===== src/rtl/serial_magnitude_compare_pkg.sv =====
// Shared definitions for the digit-serial magnitude comparator.
//   op_e    : result select carried with each request (A vs B)
//   state_e : controller states IDLE -> SCAN -> DONE -> IDLE
//   idx_width() : digit-index width, never narrower than one bit
//   op_result() : relation picked out of the gt/lt/eq flags by op
package serial_magnitude_compare_pkg;

    typedef enum logic [1:0] {
        OP_EQ = 2'b00,
        OP_GT = 2'b01,
        OP_LT = 2'b10,
        OP_GE = 2'b11
    } op_e;

    typedef enum logic [1:0] {
        ST_IDLE = 2'b00,
        ST_SCAN = 2'b01,
        ST_DONE = 2'b10
    } state_e;

    function automatic int idx_width(input int ndig);
        return (ndig > 1) ? $clog2(ndig) : 1;
    endfunction

    function automatic logic op_result(input op_e op, input logic gt, input logic lt,
                                       input logic eq);
        logic r;
        case (op)
            OP_EQ:   r = eq;
            OP_GT:   r = gt;
            OP_LT:   r = lt;
            default: r = gt | eq;
        endcase
        return r;
    endfunction

endpackage


===== src/rtl/serial_magnitude_compare_if.sv =====
// Request/response bundle for serial_magnitude_compare.
//   request : in_valid, in_ready, in_a, in_b, signed_en, op
//   response: out_valid, out_ready, gt, lt, eq, res
//   status  : busy
// slave is the comparator side, master is the requester/consumer side.
interface serial_magnitude_compare_if
    import serial_magnitude_compare_pkg::*;
#(
    parameter int WIDTH = 16
) ();

    logic             in_valid;
    logic             in_ready;
    logic [WIDTH-1:0] in_a;
    logic [WIDTH-1:0] in_b;
    logic             signed_en;
    op_e              op;
    logic             out_valid;
    logic             out_ready;
    logic             gt;
    logic             lt;
    logic             eq;
    logic             res;
    logic             busy;

    modport slave (
        input  in_valid, in_a, in_b, signed_en, op, out_ready,
        output in_ready, out_valid, gt, lt, eq, res, busy
    );

    modport master (
        output in_valid, in_a, in_b, signed_en, op, out_ready,
        input  in_ready, out_valid, gt, lt, eq, res, busy
    );

endinterface


===== src/rtl/serial_magnitude_compare_digit_compare.sv =====
// digit_compare: combinational unsigned compare of one DIGIT-wide slice.
//   a, b : digit of operand A / B
//   gt   : a > b
//   lt   : a < b   (neither set means the digits are equal)
module digit_compare #(
    parameter int DIGIT = 4
) (
    input  logic [DIGIT-1:0] a,
    input  logic [DIGIT-1:0] b,
    output logic             gt,
    output logic             lt
);

    assign gt = (a > b);
    assign lt = (a < b);

endmodule


===== src/rtl/serial_magnitude_compare.sv =====
// serial_magnitude_compare: digit-serial, MSB-first magnitude comparator.
// Scans DIGIT bits per cycle from the top, stops at the first differing digit
// and reports gt/lt/eq plus the op-selected result bit.
//   clk : rising-edge clock
//   rst : synchronous, active-low reset
//   bus : serial_magnitude_compare_if.slave (request, response, busy)
// WIDTH must be a multiple of DIGIT.
module serial_magnitude_compare
    import serial_magnitude_compare_pkg::*;
#(
    parameter int WIDTH = 16,
    parameter int DIGIT = 4
) (
    input logic                        clk,
    input logic                        rst,
    serial_magnitude_compare_if.slave  bus
);

    localparam int NDIG = WIDTH / DIGIT;
    localparam int IDXW = idx_width(NDIG);

    state_e                       state;
    op_e                          op_sel;
    logic [IDXW-1:0]              idx;
    logic [NDIG-1:0][DIGIT-1:0]   a_digs;
    logic [NDIG-1:0][DIGIT-1:0]   b_digs;
    logic [WIDTH-1:0]             sign_mask;
    logic                         dig_gt;
    logic                         dig_lt;

    // Inverting the sign bit of both operands maps two's complement order onto
    // plain unsigned order, so the scan itself never needs to know signedness.
    always_comb begin
        sign_mask            = '0;
        sign_mask[WIDTH-1]   = bus.signed_en;
    end

    digit_compare #(.DIGIT(DIGIT)) u_digit (
        .a  (a_digs[idx]),
        .b  (b_digs[idx]),
        .gt (dig_gt),
        .lt (dig_lt)
    );

    assign bus.busy = (state != ST_IDLE);

    always_ff @(posedge clk) begin
        if (!rst) begin
            state         <= ST_IDLE;
            op_sel        <= OP_EQ;
            idx           <= '0;
            a_digs        <= '0;
            b_digs        <= '0;
            bus.in_ready  <= 1'b0;
            bus.out_valid <= 1'b0;
            bus.gt        <= 1'b0;
            bus.lt        <= 1'b0;
            bus.eq        <= 1'b0;
            bus.res       <= 1'b0;
        end else begin
            case (state)
                ST_IDLE: begin
                    bus.in_ready <= 1'b1;
                    if (bus.in_valid && bus.in_ready) begin
                        a_digs       <= bus.in_a ^ sign_mask;
                        b_digs       <= bus.in_b ^ sign_mask;
                        op_sel       <= bus.op;
                        idx          <= IDXW'(NDIG - 1);
                        bus.gt       <= 1'b0;
                        bus.lt       <= 1'b0;
                        bus.eq       <= 1'b0;
                        bus.in_ready <= 1'b0;
                        state        <= ST_SCAN;
                    end
                end
                ST_SCAN: begin
                    // Flags and res are only written on the way into DONE so they
                    // stay low for as long as out_valid is low.
                    if (dig_gt) begin
                        bus.gt        <= 1'b1;
                        bus.res       <= op_result(op_sel, 1'b1, 1'b0, 1'b0);
                        bus.out_valid <= 1'b1;
                        state         <= ST_DONE;
                    end else if (dig_lt) begin
                        bus.lt        <= 1'b1;
                        bus.res       <= op_result(op_sel, 1'b0, 1'b1, 1'b0);
                        bus.out_valid <= 1'b1;
                        state         <= ST_DONE;
                    end else if (idx == '0) begin
                        bus.eq        <= 1'b1;
                        bus.res       <= op_result(op_sel, 1'b0, 1'b0, 1'b1);
                        bus.out_valid <= 1'b1;
                        state         <= ST_DONE;
                    end else begin
                        idx <= idx - 1'b1;
                    end
                end
                ST_DONE: begin
                    // Returning to IDLE costs one bubble: in_ready rises with the
                    // handshake edge, so the next accept is one edge later.
                    if (bus.out_ready) begin
                        bus.out_valid <= 1'b0;
                        bus.gt        <= 1'b0;
                        bus.lt        <= 1'b0;
                        bus.eq        <= 1'b0;
                        bus.res       <= 1'b0;
                        bus.in_ready  <= 1'b1;
                        state         <= ST_IDLE;
                    end
                end
                default: begin
                    bus.in_ready  <= 1'b0;
                    bus.out_valid <= 1'b0;
                    state         <= ST_IDLE;
                end
            endcase
        end
    end

endmodule


===== src/flat_wrapper.sv =====
// flat-port wrapper written by rule: the top's interface ports become plain ports
module serial_magnitude_compare_flat import serial_magnitude_compare_pkg::*;
#(
    parameter int WIDTH = 16,
    parameter int DIGIT = 4
)
  (clk, rst, bus_in_valid, bus_in_a, bus_in_b, bus_signed_en, bus_op, bus_out_ready, bus_in_ready, bus_out_valid, bus_gt, bus_lt, bus_eq, bus_res, bus_busy);
  serial_magnitude_compare_if #(.WIDTH(WIDTH)) bus_i ();
  input logic clk;
  input logic rst;
  input wire logic [$bits(bus_i.in_valid)-1:0] bus_in_valid;
  input wire logic [$bits(bus_i.in_a)-1:0] bus_in_a;
  input wire logic [$bits(bus_i.in_b)-1:0] bus_in_b;
  input wire logic [$bits(bus_i.signed_en)-1:0] bus_signed_en;
  input wire logic [$bits(bus_i.op)-1:0] bus_op;
  input wire logic [$bits(bus_i.out_ready)-1:0] bus_out_ready;
  output wire logic [$bits(bus_i.in_ready)-1:0] bus_in_ready;
  output wire logic [$bits(bus_i.out_valid)-1:0] bus_out_valid;
  output wire logic [$bits(bus_i.gt)-1:0] bus_gt;
  output wire logic [$bits(bus_i.lt)-1:0] bus_lt;
  output wire logic [$bits(bus_i.eq)-1:0] bus_eq;
  output wire logic [$bits(bus_i.res)-1:0] bus_res;
  output wire logic [$bits(bus_i.busy)-1:0] bus_busy;
  assign bus_i.in_valid = bus_in_valid;
  assign bus_i.in_a = bus_in_a;
  assign bus_i.in_b = bus_in_b;
  assign bus_i.signed_en = bus_signed_en;
  assign bus_i.op = bus_op;
  assign bus_i.out_ready = bus_out_ready;
  assign bus_in_ready = bus_i.in_ready;
  assign bus_out_valid = bus_i.out_valid;
  assign bus_gt = bus_i.gt;
  assign bus_lt = bus_i.lt;
  assign bus_eq = bus_i.eq;
  assign bus_res = bus_i.res;
  assign bus_busy = bus_i.busy;
  serial_magnitude_compare #(.WIDTH(WIDTH), .DIGIT(DIGIT)) u_core (.clk(clk), .rst(rst), .bus(bus_i));
endmodule

===== config.mk =====
export PLATFORM = ihp-sg13g2
export DESIGN_NAME = serial_magnitude_compare_flat
export DESIGN_NICKNAME = d
export VERILOG_FILES = /design/src/rtl/serial_magnitude_compare_pkg.sv /design/src/rtl/serial_magnitude_compare_if.sv /design/src/rtl/serial_magnitude_compare_digit_compare.sv /design/src/rtl/serial_magnitude_compare.sv /design/src/flat_wrapper.sv
export SDC_FILE = /design/constraint.sdc
export NUM_CORES = 1
export LEC_CHECK = 0
export BUFFER_PORTS_ARGS = -buffer_cell sg13g2_buf_2
export CORE_UTILIZATION = 47
export CTS_CLUSTER_DIAMETER = 60
export DETAILED_ROUTE_END_ITERATION = 7
export PLACE_DENSITY_LB_ADDON = 0.25
export SLEW_MARGIN = 20
export SYNTH_ARGS = -nofsm -noshare
export SYNTH_HDL_FRONTEND = slang
export SYNTH_SLANG_ARGS = --single-unit

===== constraint.sdc =====
create_clock -name clk -period 1.5 [get_ports clk]
set_input_delay 0.15 -clock clk [delete_from_list [all_inputs] [get_ports clk]]
set_output_delay 0.15 -clock clk [all_outputs]
set_load 0.005 [all_outputs]

==> impl_metrics.toml, run 1 <==
[status]
status = "complete, no violations"

[critical_path]
crit_type = "register to register"
crit_path_frequent_cell = "o21ai_1"
critPathMaxStageDelay_ns = 0.25
path_max_fanout = 5
critical_path.slowest_cell = "mux4_1"
cp.arrival_ns = 1.51
critPathLaunchType = "register"
endpoint_kind = "register"
cp_cell_sequence = "buf_8, mux4_1, xnor2_1, nand4_1, nand3b_1, buf_2, o21ai_1, a21o_2, o21ai_1"
required_ns = 1.63

[global_route]
antenna_found_initial = 0
grt_pass1_wl_mm = 11.3
first_global_vias = 1748
gr-total-overflow = 0
grt_start_max_net_pins = 9
grt_usage_pct = 6.11

[finish]
final_cell_mix = "buf_2 (47), tiehi (44), dfrbpq_1 (42)"
final_common_cell = "buf_2"
final_nets = 353
drive_above_1_share_pct = 21.5
utilization_pct = 59.8
n_antenna_cell = 0
syn2layout_area_growth_pct = 20.0

[drt]
totalWireLength_mm = 7.01
wl_per_cell_um = 22.2
viasPerCell = 5.06
first_pass_iters = 4
ant_nets = 0
drt-initial-drc-count = 91
drc = 0
dr_total_vias = 1599

[die]
die-area_mm2 = 0.0171
die_w_um = 131
num_rows = 24
die_h_um = 131
ios = 46
n_tap_cell = 0
coreArea_mm2 = 0.00867
initial_core_util_pct = 49.8

[timing]
worst_pin_slew_ns = 0.211
finalHoldViolCount = 0
slew-limit-headroom_pct = 91.6
max_freq_mhz = 722
fin_skew_ns = 0.00659
setup_tns_ns = 0
period_needed_ns = 1.38
hold_ws_ns = 0.0970
drv_fanout = 0
period_share_pct = 92.3
setup_viol_count_final = 0
maxSlewViolCount = 0

[hold_path]
hold_path_class = "input port to register"

[power]
combPwrFrac_pct = 14.2
leakage_uw = 0.240
p_sw_uw = 439
internal-power_uw = 2130
swShare_pct = 17.1
p_seq_share_pct = 66.5
total_power_uw = 2570
power_density_mw_per_mm2 = 495
vdd_drop_max_v = 0.00474
clkPwrFrac_pct = 19.3

[logic_synthesis]
yosys_warnings = 1
ys_ff_latch = 44
synth.cell_area_mm2 = 0.00432
synth_area_per_cell_um2 = 21.0
synth.distinct_cells = 31
syn-instance-count = 206
yosysSeqAreaShare_pct = 49.9

[clock_tree]
clock_latency_ns = 0.24
cts_root_buf = "buf_4"
cts_buffers = 9
clk_path_buf_depth = 2
htreeDepth = 3
clock-sinks = 44
path_clk_slew_ns = 0.05
cts_tree = "built"
cts_hold_buf = 0

[placed_design]
gp_congestion = 0.494
hpwl_mm = 5.62
io_buffers = 45

[job]
drv_cap = 0
## cell families (layout without fill, tap and decap cells)
logic type      Yosys count  count (layout)  synth area share, %
compound gates           21              21                 4.96
xor+xnor                  7               7                 2.35
mux                      41              41                 20.9
flops                    44              44                 49.9
buf+inv                  17              84                 5.92
other cells               1              44                0.168
simple gates             75              75                 15.8
## layout make-up
| type | count | area [µm²] |
|---|---|---|
| fillers | 477 | 3480 |
| flip-flops and latches | 44 | 2160 |
| clock inverters | 4 | 21.8 |
| tie cells | 44 | 319 |
| multi-input cells | 144 | 1900 |
| repair buffers | 68 | 635 |
| clock buffers | 9 | 131 |
| inverters | 3 | 16.3 |
## metal layers
metal	wire (µm)	GRT usage [%]
Metal2	4000	16.2
Metal3	2950	9.13
Metal4	62	0
Metal5	0	0
## flip-flops by register name, summed over array words and instances, names as in the netlist
| name | count |
|---|---|
| u_core.a_digs | 16 |
| u_core.b_digs | 16 |
| u_core.idx | 2 |
| u_core.op_sel | 2 |
| u_core.state | 2 |
| u_core.bus.eq | 1 |
| u_core.bus.gt | 1 |
| u_core.bus.in_ready | 1 |
| u_core.bus.lt | 1 |
| u_core.bus.out_valid | 1 |
| u_core.bus.res | 1 |
## power groups by stage
stage	Clock (µW)	Combinational [µW]	Sequential (µW)
global route	557	402	1710
finish	494	365	1710
CTS	509	361	1710
global placement	0	355	1730
detailed placement	0	360	1730
floorplan	0	290	1710
## path summary, 6_finish.rpt
kind / from / end / slack (ns) / cells past startpoint
worst max-delay path: u_core.idx[0]$_SDFFE_PN0P_ / u_core.bus.res$_SDFFE_PN0P_ / 0.12 / 9
worst min-delay path: rst / u_core.bus.in_ready$_SDFFE_PN0P_ / 0.1 / 2
worst max register to register: u_core.idx[0]$_SDFFE_PN0P_ / u_core.bus.res$_SDFFE_PN0P_ / 0.12 / 9
worst min register to register: u_core.bus.lt$_SDFFE_PN0P_ / u_core.bus.lt$_SDFFE_PN0P_ / 0.29 / 2
## worst max-delay path: cells and delay by family, from the launching register on
kind	cells	cell delay (ns)
flops	1	0.21
simple gates	2	0.28
xor+xnor	1	0.10
compound gates	3	0.23
buf+inv	2	0.21
mux	1	0.25
## what timing repair did
action / CTS / global route
setup endpoints to repair: 0 / 5
setup buffers: 0 / 4
hold endpoints to repair: 0 / 0
gates resized for setup: 0 / 5
## through the flow
stage | cells | setup slack [ns] | instance area [µm²]
after floorplan | 249 | 0.0680 | 4630
after global placement | 299 | 0.0579 | 4980
after detailed placement | 299 | 0.0202 | 4980
after CTS | 312 | 0.0218 | 5130
after global routing | 316 | -0.00227 | 5180
final | 316 | 0.115 | 5180
## synthesized netlist by cell type (all sizes together)
library cell,n,area share (%)
mux4,8,7.1
a21oi,8,1.8
nor2b,6,1.3
nand3,3,0.63
or2,3,0.67
xnor2,6,2.0
nand3b,3,0.88
tiehi,1,0.17
and2,34,7.1
nand4,1,0.25
a22oi,1,0.25
and3,1,0.29
a221oi,1,0.34
a21o,2,0.67
xor2,1,0.34
nand2,7,1.2
inv,3,0.38
mux2,33,14
and4,1,0.34
buf,14,5.5
nor2,10,1.8
o21ai,9,1.9
nand2b,6,1.3
dfrbpq,44,50
No activity file was read; power rests on OpenSTA's default activity.
==> run 2: changes to the inputs <==
REMOVE_ABC_BUFFERS = 1   (was not set)
==> run 2 against run 1 <==
Effect of this change: combinational power hardly changed; clock-buffer cell count stayed put; sequential power hardly changed; core utilization is 0.17 points higher; via count is 0.69% lower; clock skew is 0.0038 ns lower; first-iteration DRC count is 14% lower; global-route usage is 0.38 points lower; cell count is 1.6% higher; sequential share of layout area is 0.15 points lower; die area stayed put.
==> impl_metrics.toml, run 2 (same netlist as run 1, synthesis figures left out) <==
[critical_path]
required_ns = 1.60
rr_worst_depth = 9
critPathLaunchType = "register"
r2r-start = "u_core.idx[0]$_SDFFE_PN0P_"
reg2reg_to = "u_core.bus.res$_SDFFE_PN0P_"
crit_type = "register to register"
path_max_fanout = 8
endpoint_kind = "register"
cp.arrival_ns = 1.51
reg2reg_slack_ns = 0.1

[drt]
ant_nets = 0
wirelength_metal2_mm = 3.79
first_pass_iters = 4
wl_per_cell_um = 21.3
viasPerCell = 4.95
dr_total_vias = 1588
dr_wl_metal4_um = 51
drt-initial-drc-count = 78
drc = 0
totalWireLength_mm = 6.84
wl_metal3_mm = 2.99

[finish]
top_regs = "u_core.a_digs x16, u_core.b_digs x16"
syn2layout_area_growth_pct = 20.3
final_cell_mix = "buf_2 (49), tiehi (44), dfrbpq_1 (43)"
final_common_cell = "buf_2"
fin_area_mm2 = 0.00520
final_nets = 358
n_antenna_cell = 0
instances_no_fill = 321
drive_above_1_share_pct = 20.9

[global_route]
grt_usage_pct = 5.73
grt_pass1_wl_mm = 10.8
first_global_vias = 1741
grt_start_max_net_pins = 9
gr-total-overflow = 0
antenna_found_initial = 0

[clock_tree]
cts_tree = "built"
clk_path_buf_depth = 2
path_clk_slew_ns = 0.04
clock_latency_ns = 0.23
cts_root_buf = "buf_4"
htreeDepth = 3
clock-sinks = 44
cts_buffers = 9

[hold_path]
whs_path_depth = 2
hold_end = "u_core.op_sel[1]$_SDFFE_PN0P_"
hold_start = "rst"
hold_path_class = "input port to register"

[placed_design]
place_area_mm2 = 0.00498
gp_congestion = 0.475
dp.cells = 301
hpwl_mm = 5.45
io_buffers = 45

[job]
drv_cap = 0

[die]
initial_core_util_pct = 49.8
die-area_mm2 = 0.0171
ios = 46
coreArea_mm2 = 0.00867
num_rows = 24
die_h_um = 131
n_tap_cell = 0
die_w_um = 131

[timing]
period_needed_ns = 1.40
maxSlewViolCount = 0
fin_skew_ns = 0.00278
setup_viol_count_final = 0
grt_setup_unrepaired = "true"
max_freq_mhz = 713
worst_pin_slew_ns = 0.222
period_share_pct = 93.5
finalHoldViolCount = 0
slew-limit-headroom_pct = 91.1
drv_fanout = 0

[power]
power_density_mw_per_mm2 = 492
leakage_uw = 0.246
vdd_drop_max_v = 0.00534
total_power_uw = 2560

[status]
status = "complete, no violations"
## run 2: cell types whose count changed in the layout (fill, tap and decap cells not counted)
cell and change:
buf_1 +5, buf_2 +2, buf_4 -1, buf_8 -1
dfrbpq_1 +1, dfrbpq_2 -1
## run 2: worst max-delay path by stage
stage	depth (start not counted)	start	to	slack (ns)
2_1_floorplan	7	u_core.idx[0]$_SDFFE_PN0P_	u_core.bus.res$_SDFFE_PN0P_	-0.14
3_3_place_gp	9	u_core.idx[1]$_SDFFE_PN0P_	u_core.bus.out_valid$_SDFFE_PN0P_	0.05
3_5_place_dp	9	u_core.idx[1]$_SDFFE_PN0P_	u_core.bus.out_valid$_SDFFE_PN0P_	0.02
4_1_cts	9	u_core.idx[1]$_SDFFE_PN0P_	u_core.bus.res$_SDFFE_PN0P_	0.01
5_1_grt	8	u_core.idx[0]$_SDFFE_PN0P_	u_core.idx[1]$_SDFFE_PN0P_	-0.03
6_report	9	u_core.idx[0]$_SDFFE_PN0P_	u_core.bus.res$_SDFFE_PN0P_	0.1
## run 2: power breakdown
| group | total, µW | internal, µW | switching (µW) |
|---|---|---|---|
| Clock | 486 | 228 | 257 |
| Sequential | 1700 | 1670 | 29.1 |
| Combinational | 368 | 225 | 143 |
| Total | 2560 | 2130 | 429 |
## run 2: through the flow
step / hold WS (ns) / setup slack, ns / TNS (ns) / util (%)
2_1_floorplan: 0.237 / -0.142 / -0.481 / -
3_3_place_gp: 0.270 / 0.0456 / 0 / 57.5
3_5_place_dp: 0.274 / 0.0243 / 0 / 57.5
4_1_cts: 0.130 / 0.0126 / 0 / 59.3
5_1_grt: 0.124 / -0.0320 / -0.0525 / 60.0
6_report: 0.129 / 0.0980 / 0 / 60.0
## run 2: final cells by class
cell class	instances	area [µm²]
Fill cell	445	3470
Inverter	3	16.3
Clock buffer	9	131
Timing Repair Buffer	73	651
Sequential cell	44	2160
Multi-Input combinational cell	144	1900
Tie cell	44	319
Clock inverter	4	21.8
## run 2: repair_timing
item,CTS,global route
gates resized for setup,0,5
setup endpoints to repair,0,6
hold buffers,0,0
setup buffers,0,7
## run 2: critical path, stage by stage (launching register included)
cell	delay, ns
dfrbpq_1	0.19
buf_8	0.10
mux4_1	0.26
xnor2_1	0.10
nand4_1	0.15
nand3b_1	0.15
buf_2	0.14
o21ai_1	0.05
nand3_1	0.10
o21ai_1	0.05
## run 2: routing by layer
| metal | GRT usage, % | part of all wire, % | vias to the layer above |
|---|---|---|---|
| Metal3 | 8.97 | 44 | 10 |
| Metal1 | - | - | 938 |
| Metal2 | 14.7 | 55 | 640 |
| Metal4 | 0 | 0.75 | 0 |
| Metal5 | 0 | 0 | - |
